==> config.mk <==
export PLATFORM = ihp-sg13g2
export DESIGN_NAME = set_count_n
export DESIGN_NICKNAME = d
export VERILOG_FILES = /design/src/rtl/set_count_n.sv
export SDC_FILE = /design/constraint.sdc
export NUM_CORES = 1
export LEC_CHECK = 0
export ABC_AREA = 1
export BUFFER_PORTS_ARGS = -buffer_cell sg13g2_buf_2
export CORE_ASPECT_RATIO = 0.5
export CORE_UTILIZATION = 55
export CTS_CLUSTER_DIAMETER = 150
export DETAILED_ROUTE_END_ITERATION = 8
export GPL_TIMING_DRIVEN = 1
export HOLD_SLACK_MARGIN = 0.03
export PLACE_DENSITY = 0.84
export SYNTH_ARGS = -nofsm -noshare
export SYNTH_HDL_FRONTEND = slang
export SYNTH_SLANG_ARGS = --single-unit
==> constraint.sdc <==
create_clock -name clk -period 6.2 [get_ports clk]
set_clock_uncertainty 0.1 [all_clocks]
set_input_delay 0.62 -clock clk [delete_from_list [all_inputs] [get_ports clk]]
set_output_delay 0.62 -clock clk [all_outputs]
set_load 0.005 [all_outputs]
==> src/rtl/set_count_n.sv <==
// set_count_n: circle-set point counter.
//
// Latches up to four circles (A..D) and a set-expression mode, then scans every grid point
// (x, y), 1 <= x, y <= GRID, row-major, and counts the points that satisfy the mode. The
// count is presented on candidate together with a one-cycle valid pulse.
//
// Optional feature macro: SET_TWO_PT_EN
//   defined   - two evaluation units, points (x, y) and (x+1, y) per edge; GRID must be even
//   undefined - one point per edge
//
// Ports:
//   clk       in   clock, rising edge
//   rst       in   asynchronous active-low reset
//   en        in   job request, sampled only while idle
//   central   in   circle centres, set k at [(NSETS-k)*2*COORD_W-1 -: 2*COORD_W], x upper half
//   radius    in   radii, set k at [(NSETS-k)*COORD_W-1 -: COORD_W]
//   mode      in   set expression (0..7), latched with the job
//   busy      out  high while the scan runs
//   valid     out  one-cycle pulse, candidate is final
//   candidate out  point count, held until the next accepted job
module set_count_n #(
  parameter int unsigned GRID    = 8,
  parameter int unsigned NSETS   = 3,
  parameter int unsigned COORD_W = 4,
  localparam int unsigned CNT_W  = $clog2(GRID * GRID + 1)
) (
  input  logic                       clk,
  input  logic                       rst,
  input  logic                       en,
  input  logic [NSETS*2*COORD_W-1:0] central,
  input  logic [NSETS*COORD_W-1:0]   radius,
  input  logic [2:0]                 mode,
  output logic                       busy,
  output logic                       valid,
  output logic [CNT_W-1:0]           candidate
);

`ifdef SET_TWO_PT_EN
  localparam int unsigned NPT = 2;
  if (GRID % 2 != 0) begin : gen_odd_grid
    $error("set_count_n: GRID must be even when SET_TWO_PT_EN is defined");
  end
`else
  localparam int unsigned NPT = 1;
`endif

  localparam int unsigned DW   = COORD_W + 1;      // signed difference
  localparam int unsigned SQW  = 2 * COORD_W + 2;  // square
  localparam int unsigned SUMW = 2 * COORD_W + 3;  // sum of squares

  localparam logic [COORD_W-1:0] GRID_C   = COORD_W'(GRID);
  localparam logic [COORD_W-1:0] X_LAST   = COORD_W'(GRID - NPT + 1);
  localparam logic [COORD_W-1:0] X_STEP   = COORD_W'(NPT);
  localparam logic [3:0]         SET_MASK = 4'((1 << NSETS) - 1);

  typedef enum logic [1:0] {StIdle, StEval, StDone} state_e;

  state_e                     state_q;
  logic [COORD_W-1:0]         x_q, y_q;
  logic [NSETS*2*COORD_W-1:0] central_q;
  logic [NSETS*COORD_W-1:0]   radius_q;
  logic [2:0]                 mode_q;

  // (px-cx)^2 + (py-cy)^2 <= r^2, boundary inclusive; widths chosen so nothing overflows.
  function automatic logic in_circle(input logic [COORD_W-1:0] px, input logic [COORD_W-1:0] py,
                                     input logic [COORD_W-1:0] cx, input logic [COORD_W-1:0] cy,
                                     input logic [COORD_W-1:0] r);
    logic signed [DW-1:0]  dx, dy;
    logic signed [SQW-1:0] dxe, dye;
    logic [SQW-1:0]        dx2, dy2;
    logic [SUMW-1:0]       d2, r2;
    dx  = $signed({1'b0, px}) - $signed({1'b0, cx});
    dy  = $signed({1'b0, py}) - $signed({1'b0, cy});
    dxe = SQW'(dx);
    dye = SQW'(dy);
    dx2 = $unsigned(dxe * dxe);
    dy2 = $unsigned(dye * dye);
    d2  = SUMW'(dx2) + SUMW'(dy2);
    r2  = SUMW'(r) * SUMW'(r);
    return d2 <= r2;
  endfunction

  // s[k] is membership in set k; sets with index >= NSETS arrive as 0.
  function automatic logic mode_hit(input logic [2:0] m, input logic [3:0] s);
    logic [1:0] n3;
    n3 = {1'b0, s[0]} + {1'b0, s[1]} + {1'b0, s[2]};
    case (m)
      3'd0:    return s[0];
      3'd1:    return s[0] & s[1];
      3'd2:    return s[0] ^ s[1];
      3'd3:    return n3 == 2'd2;
      3'd4:    return s[0] | s[1];
      3'd5:    return s[0] & ~s[1];
      3'd6:    return (s | ~SET_MASK) == 4'hF;
      default: return |s;
    endcase
  endfunction

  logic [NPT-1:0][3:0] member;
  logic [NPT-1:0]      hit;
  logic [CNT_W-1:0]    inc;

  for (genvar p = 0; p < NPT; p++) begin : gen_unit
    logic [COORD_W-1:0] px;
    assign px = x_q + COORD_W'(p);

    for (genvar k = 0; k < 4; k++) begin : gen_set
      if (k < NSETS) begin : gen_used
        localparam int unsigned CTOP = (NSETS - k) * 2 * COORD_W - 1;
        localparam int unsigned RTOP = (NSETS - k) * COORD_W - 1;
        assign member[p][k] = in_circle(px, y_q,
                                        central_q[CTOP -: COORD_W],
                                        central_q[CTOP - COORD_W -: COORD_W],
                                        radius_q[RTOP -: COORD_W]);
      end else begin : gen_empty
        assign member[p][k] = 1'b0;
      end
    end

    assign hit[p] = mode_hit(mode_q, member[p]);
  end

  always_comb begin
    inc = '0;
    for (int p = 0; p < NPT; p++) begin
      inc = inc + CNT_W'(hit[p]);
    end
  end

  always_ff @(posedge clk or negedge rst) begin
    if (!rst) begin
      state_q   <= StIdle;
      x_q       <= '0;
      y_q       <= '0;
      central_q <= '0;
      radius_q  <= '0;
      mode_q    <= '0;
      busy      <= 1'b0;
      valid     <= 1'b0;
      candidate <= '0;
    end else begin
      case (state_q)
        StIdle: begin
          valid <= 1'b0;
          if (en) begin
            central_q <= central;
            radius_q  <= radius;
            mode_q    <= mode;
            x_q       <= COORD_W'(1);
            y_q       <= COORD_W'(1);
            candidate <= '0;
            busy      <= 1'b1;
            state_q   <= StEval;
          end
        end
        StEval: begin
          candidate <= candidate + inc;
          if (x_q == X_LAST) begin
            x_q <= COORD_W'(1);
            if (y_q == GRID_C) begin
              busy    <= 1'b0;
              valid   <= 1'b1;
              state_q <= StDone;
            end else begin
              y_q <= y_q + COORD_W'(1);
            end
          end else begin
            x_q <= x_q + X_STEP;
          end
        end
        StDone: begin
          valid   <= 1'b0;
          state_q <= StIdle;
        end
        default: state_q <= StIdle;
      endcase
    end
  end

endmodule

==> impl_metrics.py, run 1 <==
metrics = {
    "critical_path": {
        "r2r_cells": 34,
        "arrival_ps": 3610,
        "cp_slowest_cell": "dfrbpq_1",
        "cp-end-kind": "flip-flop",
        "start_kind": "flip-flop",
        "cpPeakStageDelay_ps": 280,
        "cp_max_fo": 6,
        "rr_endpoint": "candidate[4]",
        "critical_path_class": "reg2reg",
        "r2r-start": "x_q[1]",
        "cp.required_ps": 6240,
        "rrSetupSlack_ps": 2630,
        "worst_path_most_repeated_cell": "nand2_1",
    },
    "route": {
        "wl_metal4_um": 1270,
        "ant_nets": 0,
        "drt_wl_total_um": 22500,
        "drtIter0Drc": 410,
        "wl_metal2_um": 12200,
        "metal3_length_um": 9000,
        "drcViolationCount": 0,
        "via_per_inst": 6.04,
        "vias": 6689,
        "detail_route.wl_per_cell_um": 20.3,
        "dr.pass1.iters": 5,
    },
    "floorplanning": {
        "fp.dieW_um": 239,
        "tapCellCount": 0,
        "die_h_um": 137,
        "num_rows": 26,
        "die_area_mm2": 0.0328,
        "io_pins": 51,
        "start_util_pct": 57.3,
        "core_mm2": 0.0200,
    },
    "synth": {
        "ys_seq_area_share_pct": 24.7,
        "synth-seq-cells": 58,
        "synth_top_area_share_pct": 24.7,
        "ys_warn_count": 1,
        "synth.area.top_cells": "dfrbpq_1 25%, nand2_1 15%, nand3_1 8.6%",
        "syn_area_per_cell_um2": 11.1,
        "ys.flop_type": "dfrbpq_1",
        "synth_cells": 1031,
        "syn-cell-area_mm2": 0.0115,
        "synth_cell_types": 33,
        "synth_top_area_cell": "dfrbpq_1",
        "synth.net_count": 1073,
    },
    "global_route": {
        "grt_pass1_vias": 6481,
        "grt_max_degree": 17,
        "grt_overflow_total": 0,
        "antenna_found_initial": 0,
        "grt_pass1_wl_um": 37200,
        "gr-usage-all-layers_pct": 9.16,
    },
    "sta": {
        "drv_fanout": 1,
        "hold_viol": 0,
        "rsz0062_at_grt": "false",
        "setup_tns_ps": 0,
        "worst_pin_slew_ps": 409,
        "period_needed_ps": 3570,
        "max_slew_margin_pct": 83.7,
        "maxSlewViolCount": 0,
        "fmax_ghz": 0.280,
        "setup_violations": 0,
        "fin_crit_sh_pct": 57.5,
    },
    "clocking": {
        "htreeDepth": 4,
        "cts-root-buf": "buf_8",
        "path_clk_slew_ps": 30,
        "clk_latency_ps": 290,
        "hold_buffers": 0,
        "clock-sinks": 58,
        "cts_tree": "built",
        "post_cts_resized": 0,
        "cts_buffers": 17,
        "clockBufferDepth": 2,
        "cts_setup_buffers": 0,
    },
    "flow_run": {
        "cap_violations": 0,
    },
    "cells_and_area": {
        "area_growth_pct": 10.3,
        "nets": 1145,
        "drive_above_1_share_pct": 16.7,
        "diodes": 0,
    },
    "worst_hold_path": {
        "hold_start": "central_q[11]",
        "min_path_cells": 2,
        "hold_path_class": "reg2reg",
        "hold_path_end": "central_q[11]",
    },
    "run_status": {
        "violations": "max-fanout violations",
        "status": "finished, violations left",
    },
    "place": {
        "io_buffers": 50,
        "post-dp-hpwl_um": 17900,
        "gp_congestion": 0.452,
    },
}
## Yosys cell counts, types with 7 or more instances
master / n
nand2_1: 234
inv_1: 123
nand3_1: 109
nor2_1: 105
o21ai_1: 65
nand2_2: 60
dfrbpq_1: 58
a21oi_1: 53
xnor2_1: 32
nand2b_1: 30
xor2_1: 24
mux2_1: 21
nor3_1: 15
a21oi_2: 13
nor2_2: 13
buf_1: 10
inv_2: 9
nor2b_1: 9
nor2b_2: 9
nand2b_2: 7
## cell usage in the layout (no fill, tap or decap), drive strengths merged
cell type,Yosys,final
nand2b,37,37
mux2,21,21
nand3,109,109
nor3,17,17
a221oi,1,1
nor2,118,118
o21ai,65,65
a22oi,6,6
nand3b,3,3
and2,4,4
xor2,24,24
dfrbpq,58,58
inv,137,143
a21o,1,1
buf,16,86
nand4,2,2
xnor2,32,32
nor2b,18,18
a21oi,66,66
or2,2,2
nand2,294,294
## logic make-up after synthesis
kind of cell	count (synthesis)	share of synthesized area, %
simple gates	604	44.4
mux	21	3.32
flops	58	24.7
compound gates	139	11.8
buf+inv	153	8.72
xor+xnor	56	7.08
## state kept, by name (all words and copies together), names as in the netlist
name	count
valid	1
y_q	4
busy	1
candidate	7
radius_q	12
x_q	4
central_q	24
mode_q	3
state_q	2
## worst max-delay path, delay by kind of cell, from the launching register on
kind                   cells  cell delay [ps]
AND/OR/NAND/NOR           24             2050
AO/OA/AOI/OAI              5              500
flip-flops                 1              280
buffers and inverters      4              300
XOR/XNOR                   1              170
## layout make-up
| cell class | count | area, um^2 |
|---|---|---|
| Multi-Input combinational cell | 820 | 7640 |
| Fill cell | 1075 | 7380 |
| Sequential cell | 58 | 2840 |
| Inverter | 137 | 811 |
| Clock buffer | 17 | 749 |
| Timing Repair Buffer | 69 | 591 |
| Clock inverter | 6 | 32.7 |
## per-layer routing
layer   vias up  global-route usage, %  share of wire (%)
Metal1     3476                      -                  -
Metal2     2970                   24.2                 54
Metal3      232                   13.5                 40
Metal4       11                  0.254                5.7
Metal5        -                      0               0.12
## stage by stage
stage                     hold WS [ps]  cells  util, %  instance area (um^2)  setup slack, ps
after floorplan                    176   1031        -                 11500             3260
after global placement             185   1084     59.3                 11900             2850
after detailed placement           183   1084     59.3                 11900             2690
after CTS                          214   1107     63.2                 12700             2650
after global routing               230   1107     63.2                 12700             2170
final                              217   1107     63.2                 12700             2630
## worst max-delay path by stage
stage | slack [ps] | startpoint | end | cells after the start
floorplan | 3260 | x_q[1] | candidate[4] | 35
global placement | 2850 | x_q[1] | candidate[4] | 36
detailed placement | 2690 | x_q[1] | candidate[4] | 36
CTS | 2650 | x_q[1] | candidate[4] | 36
global route | 2170 | x_q[0] | candidate[4] | 38
finish | 2630 | x_q[1] | candidate[4] | 34
Power of run 1 is not shown: default switching activity piles up to over one toggle a cycle in this logic, so the estimate is an artifact.
==> inputs of run 2 (changes only) <==
- PLACE_DENSITY: 0.84 -> 0.87
- clock period: 6.2 -> 3.15 ns (I/O delays scaled with it)
==> run 2 against run 1 <==
Against the previous run:
- the flow finishes with violations (max-fanout violations, negative setup slack)
- sequential share of layout area is 1.8 points lower
- first-iteration DRC count grew to 2.5 times the previous value
- critical path type unchanged
- count of clock-buffer cells in the layout stayed put
- final area grew 9.0%
- worst hold slack got worse by 120 ps
- non-clock buffer count rose by 133
==> impl_metrics.py, run 2 (synthesis results as in run 1) <==
metrics = {
    "sta": {
        "worst_pin_slew_ps": 739,
        "rsz0062_at_grt": "true",
        "setup_tns_ps": -3640,
        "hold_viol": 0,
        "setup_violations": 7,
        "period_needed_ps": 3710,
        "drv_fanout": 1,
        "fin_ws_ps": -559,
        "maxSlewViolCount": 0,
        "fmax_ghz": 0.270,
        "fin_crit_sh_pct": 118,
        "max_slew_margin_pct": 70.5,
    },
    "clocking": {
        "cts_tree": "built",
        "clockBufferDepth": 2,
        "clock-sinks": 58,
        "cts_buffers": 17,
        "cts-root-buf": "buf_8",
        "clk_latency_ps": 300,
        "path_clk_slew_ps": 30,
        "htreeDepth": 4,
        "hold_buffers": 0,
    },
    "route": {
        "drcViolationCount": 0,
        "ant_nets": 0,
        "vias": 8091,
        "detail_route.wl_per_cell_um": 25.9,
        "wl_metal4_um": 5520,
        "metal3_length_um": 11700,
        "wl_metal2_um": 14800,
        "drt_wl_total_um": 32100,
        "drtIter0Drc": 1038,
        "via_per_inst": 6.53,
        "dr.pass1.iters": 5,
    },
    "global_route": {
        "grtUsagemetal4_pct": 3.14,
        "use_metal3_pct": 16.1,
        "metal2_usage_pct": 31.1,
        "antenna_found_initial": 0,
        "grt_pass1_wl_um": 47900,
        "grt_max_degree": 17,
        "grt_pass1_vias": 7522,
        "grt-busiest-layer": "Metal2",
        "gr-usage-all-layers_pct": 12.1,
        "grt_overflow_total": 0,
    },
    "worst_hold_path": {
        "hold_path_class": "in2reg",
    },
    "place": {
        "place_inst": 1184,
        "gp_congestion": 0.469,
        "pre_cts_ws_ps": -267,
        "io_buffers": 50,
        "post-dp-hpwl_um": 19400,
    },
    "critical_path": {
        "cp-end-kind": "flip-flop",
        "cp_max_fo": 4,
        "cpPeakStageDelay_ps": 210,
        "worst_path_most_repeated_cell": "nand2_2",
        "cp.required_ps": 3210,
        "arrival_ps": 3760,
        "cp_slowest_cell": "dfrbpq_2",
        "start_kind": "flip-flop",
        "critical_path_class": "reg2reg",
    },
    "floorplanning": {
        "num_rows": 26,
        "io_pins": 51,
        "die_h_um": 137,
        "die_area_mm2": 0.0328,
        "fp.dieW_um": 239,
        "core_mm2": 0.0200,
        "tapCellCount": 0,
        "start_util_pct": 57.3,
    },
    "cells_and_area": {
        "register_area_mm2": 0.00285,
        "nets": 1278,
        "diodes": 0,
        "final_cell_mix": "217 x nand2_1, 137 x buf_1, 128 x inv_1",
        "area_growth_pct": 20.3,
        "fin_cells": 1240,
        "multi_input_area_mm2": 0.00774,
        "num-fill-cells": 902,
        "largest-register": "central_q",
        "largest_registers": "central_q x24, radius_q x12, candidate x7",
        "mostFrequentLayoutCell": "nand2_1",
        "largest_register_ff_count": 24,
        "drive_above_1_share_pct": 18.8,
    },
    "flow_run": {
        "cap_violations": 0,
    },
    "run_status": {
        "status": "finished, violations left",
        "violations": "max-fanout violations, negative setup slack",
    },
}
[run 2: worst paths after layout]
kind,slack (ps),from,cells after the start,to
hold reg to reg,240,central_q[3],2,central_q[3]
max in group asynchronous,1950,rst,4,radius_q[2]
hold / removal,90,radius[4],3,radius_q[4]
setup reg to reg,-560,x_q[0],35,candidate[4]
min in group asynchronous,150,rst,1,state_q[0]
setup / recovery,-560,x_q[0],35,candidate[4]
[run 2: routing by layer]
layer / up-vias / part of all wire, %
Metal1: 3734 / -
Metal2: 3606 / 46
Metal3: 732 / 36
Metal4: 19 / 17
Metal5: - / 0.34
[run 2: through the flow]
stage	hold slack (ps)	utilization (%)	cell area, um^2
2_1_floorplan	176	-	11500
3_3_place_gp	184	63.0	12600
3_5_place_dp	190	63.0	12600
4_1_cts	77.3	68.4	13700
5_1_grt	67.7	68.9	13800
6_report	92.7	68.9	13800
[run 2: area by class of cell]
type / count / share of cell area (%)
Clock buffer: 17 / 5.42
Clock inverter: 6 / 0.236
Inverter: 137 / 5.88
Multi-Input combinational cell: 820 / 56.0
Sequential cell: 58 / 20.6
Timing Repair Buffer: 202 / 11.8
[run 2: worst max-delay path, delay by kind of cell, from the launching register on]
family / cells / cell delay [ps]
AOI/OAI and AO/OA: 3 / 240
xor gates and xnor gates: 1 / 90
buffers and inverters: 4 / 260
DFF: 1 / 210
and+or+nand+nor: 27 / 2660
[run 2: timing repair]
action | 4_1_cts | 5_1_grt
setup buffers | 29 | 7
hold endpoints to repair | 0 | 0
gates resized for setup | 26 | 15
pin swaps | 24 | 21
setup endpoints to repair | 7 | 7
Power of run 2 is left out for the same reason.
==> inputs of run 3 (changes only) <==
- ABC_AREA: 1 -> default
- PLACE_DENSITY: 0.87 -> 0.86
==> run 3 against run 2 <==
Against the previous run:
- the run still ends with max-fanout violations, negative setup slack unresolved
- global-route usage is 1.2 points higher
- largest cell class unchanged
- fmax grew 4.9%
- synthesized cell count increased by 26%
- count of clock-buffer cells in the layout unchanged
- area after synthesis grew 33%
- worst hold slack worse by 19 ps
- sequential cell count is the same
- die area increased by 26%
- worst setup slack improved by 170 ps
- final area is 35% higher
- final cell count up 30%
- register-to-register slack gained 170 ps
==> impl_metrics.py, run 3 <==
metrics = {
    "flow_run": {
        "cap_violations": 0,
    },
    "route": {
        "drt_wl_total_um": 45700,
        "wl_metal4_um": 7470,
        "ant_nets": 0,
        "wl_metal2_um": 19800,
        "vias": 11900,
        "drcViolationCount": 0,
        "dr.pass1.iters": 5,
        "metal3_length_um": 18000,
        "drtIter0Drc": 1664,
        "via_per_inst": 7.38,
        "detail_route.wl_per_cell_um": 28.4,
    },
    "floorplanning": {
        "die_area_mm2": 0.0413,
        "fp.dieW_um": 271,
        "tapCellCount": 0,
        "start_util_pct": 57.2,
        "core_mm2": 0.0267,
        "io_pins": 51,
        "die_h_um": 153,
        "num_rows": 30,
    },
    "critical_path": {
        "cp_max_fo": 6,
        "cpPeakStageDelay_ps": 230,
        "arrival_ps": 3610,
        "r2r_cells": 24,
        "crit_buf_inv": 6,
        "cp.depth": 24,
        "r2r-start": "central_q[9]",
        "cp.required_ps": 3230,
        "cp-end-kind": "flip-flop",
        "start_kind": "flip-flop",
        "cpLargestDelayFamily": "XOR/XNOR gates",
        "crit_path_start": "central_q[9]",
        "critPathCapture": "candidate[0]",
        "critical_path_class": "reg2reg",
        "path_cells": "buf_4 -> xnor2_1 -> buf_1 -> mux2_1 -> a21oi_1 -> a22oi_1 -> a22oi_1 -> xnor2_1 -> buf_2 -> xor2_1 -> xor2_1 -> buf_2 -> xnor2_1 -> buf_1 -> nor2_1 -> and3_2 -> nor3_2 -> a22oi_1 -> a22oi_1 -> mux2_2 -> nand2_2 -> buf_1 -> o21ai_1 -> mux2_1",
        "worst_path_most_repeated_cell": "a22oi_1",
        "rr_endpoint": "candidate[0]",
        "rrSetupSlack_ps": -380,
        "cp_slowest_cell": "mux2_2",
    },
    "cells_and_area": {
        "drive_above_1_share_pct": 13.7,
        "fin_cells": 1611,
        "diodes": 0,
        "nets": 1649,
        "largest_registers": "central_q x24, radius_q x12, candidate x7",
        "final_util_pct": 69.7,
        "num-fill-cells": 1167,
        "largest_register_ff_count": 24,
        "final_cell_mix": "271 x buf_1, 149 x o21ai_1, 114 x buf_2",
        "largest-register": "central_q",
        "mostFrequentLayoutCell": "buf_1",
        "area_growth_pct": 21.9,
    },
    "synth": {
        "synth.net_count": 1344,
        "synth_cells": 1302,
        "synth_xor_area_share_pct": 7.61,
        "synth_top_area_cell": "dfrbpq_1",
        "synth_most_common_cell": "o21ai_1",
        "synth_top_area_share_pct": 18.6,
        "ys_warn_count": 1,
        "synth-seq-cells": 58,
        "syn_area_per_cell_um2": 11.7,
        "ys_seq_area_share_pct": 18.6,
        "synth_comb_area_leader": "simple AND/OR/NAND/NOR gates",
        "synthSimpleGateAreaFrac_pct": 32.8,
        "synth_commonest_cells": "149 x o21ai_1, 116 x nand2_1, 109 x a21oi_1",
        "synthMuxAreaShare_pct": 4.90,
        "synth_cell_types": 38,
        "synth_compound_area_share_pct": 26.5,
        "ys.flop_type": "dfrbpq_1",
        "syn-cell-area_mm2": 0.0153,
        "synth.area.top_cells": "dfrbpq_1 19%, o21ai_1 8.9%, a21oi_1 6.5%",
    },
    "place": {
        "place_inst": 1507,
        "io_buffers": 50,
        "post-dp-hpwl_um": 30500,
        "gp_congestion": 0.526,
    },
    "sta": {
        "fin_crit_sh_pct": 112,
        "setup_violations": 7,
        "rsz0062_at_grt": "true",
        "fmax_ghz": 0.283,
        "period_needed_ps": 3530,
        "hold_viol": 0,
        "fin_ws_ps": -385,
        "worst_pin_slew_ps": 369,
        "drv_fanout": 1,
        "maxSlewViolCount": 0,
        "max_slew_margin_pct": 85.3,
    },
    "clocking": {
        "clockBufferDepth": 2,
        "cts-root-buf": "buf_8",
        "path_clk_slew_ps": 30,
        "cts_buffers": 17,
        "htreeDepth": 4,
        "clk_latency_ps": 300,
        "clock-sinks": 58,
        "cts_tree": "built",
    },
    "run_status": {
        "violations": "max-fanout violations, negative setup slack",
        "status": "finished, violations left",
    },
    "global_route": {
        "gr-usage-all-layers_pct": 13.3,
        "grt_max_degree": 17,
        "antenna_found_initial": 0,
        "grt_pass1_wl_um": 66900,
        "grt_pass1_vias": 10400,
        "grt_overflow_total": 0,
    },
    "worst_hold_path": {
        "hold_path_class": "in2reg",
    },
}
## run 3: cell count changes after synthesis, moves of 59 or more
cell / before / now
inv_1: 123 / 46
nand2_2: 60 / 1
nand2_1: 234 / 116
buf_1: 10 / 72
o21ai_1: 65 / 149
nand3_1: 109 / 49
## run 3: kinds of logic after synthesis
| group | after synthesis |
|---|---|
| AOI/OAI and AO/OA | 392 |
| buffers and inverters | 174 |
| muxes | 40 |
| and+or+nand+nor | 558 |
| DFF | 58 |
| xor gates and xnor gates | 80 |
## run 3: area by class of cell
class / count / area [um^2] / share of cell area (%)
multi-input combinational: 1070 / 11200 / 60.0
inverter: 47 / 258 / 1.39
sequential: 58 / 2860 / 15.4
clock inverter: 6 / 32.7 / 0.176
clock buffer: 17 / 749 / 4.03
timing repair buffer: 413 / 3540 / 19.0
## run 3: worst min-delay path by stage
stage,startpoint,endpoint,cells past startpoint
after floorplan,busy,busy,2
after global placement,busy,busy,2
after detailed placement,busy,busy,2
after CTS,central[6],central_q[6],3
after global routing,central[16],central_q[16],3
final,central[6],central_q[6],3
## run 3: routing by layer
metal,vias up,part of all wire [%],GRT usage [%]
Metal4,50,16,1.91
Metal1,5252,-,-
Metal2,5328,43,33.5
Metal3,1261,39,19.3
Metal5,-,1.1,0.217
## run 3: metrics by stage
| step | worst slack, ps | setup TNS (ps) | instance area [um^2] | hold WS (ps) |
|---|---|---|---|---|
| floorplan | 71.6 | 0 | 15300 | 185 |
| detailed placement | -232 | -1540 | 16700 | 198 |
| CTS | -72.5 | -317 | 18200 | 49.5 |
| finish | -385 | -2440 | 18600 | 73.4 |
| global route | -529 | -3520 | 18600 | 44.2 |
| global placement | -39.2 | -168 | 16700 | 193 |
## run 3: tightest hold or removal path: stages
cell and delay, ps:
buf_2 60, nand2_1 30, o21ai_1 40
## run 3: timing repair
item,in CTS,in global routing
setup buffers,50,34
gates cloned,0,0
pin swaps,57,45
endpoints found under the hold margin,0,1
hold buffers,0,1
gates resized for setup,64,25
endpoints found under the setup margin,7,7
Power of run 3 is left out for the same reason.
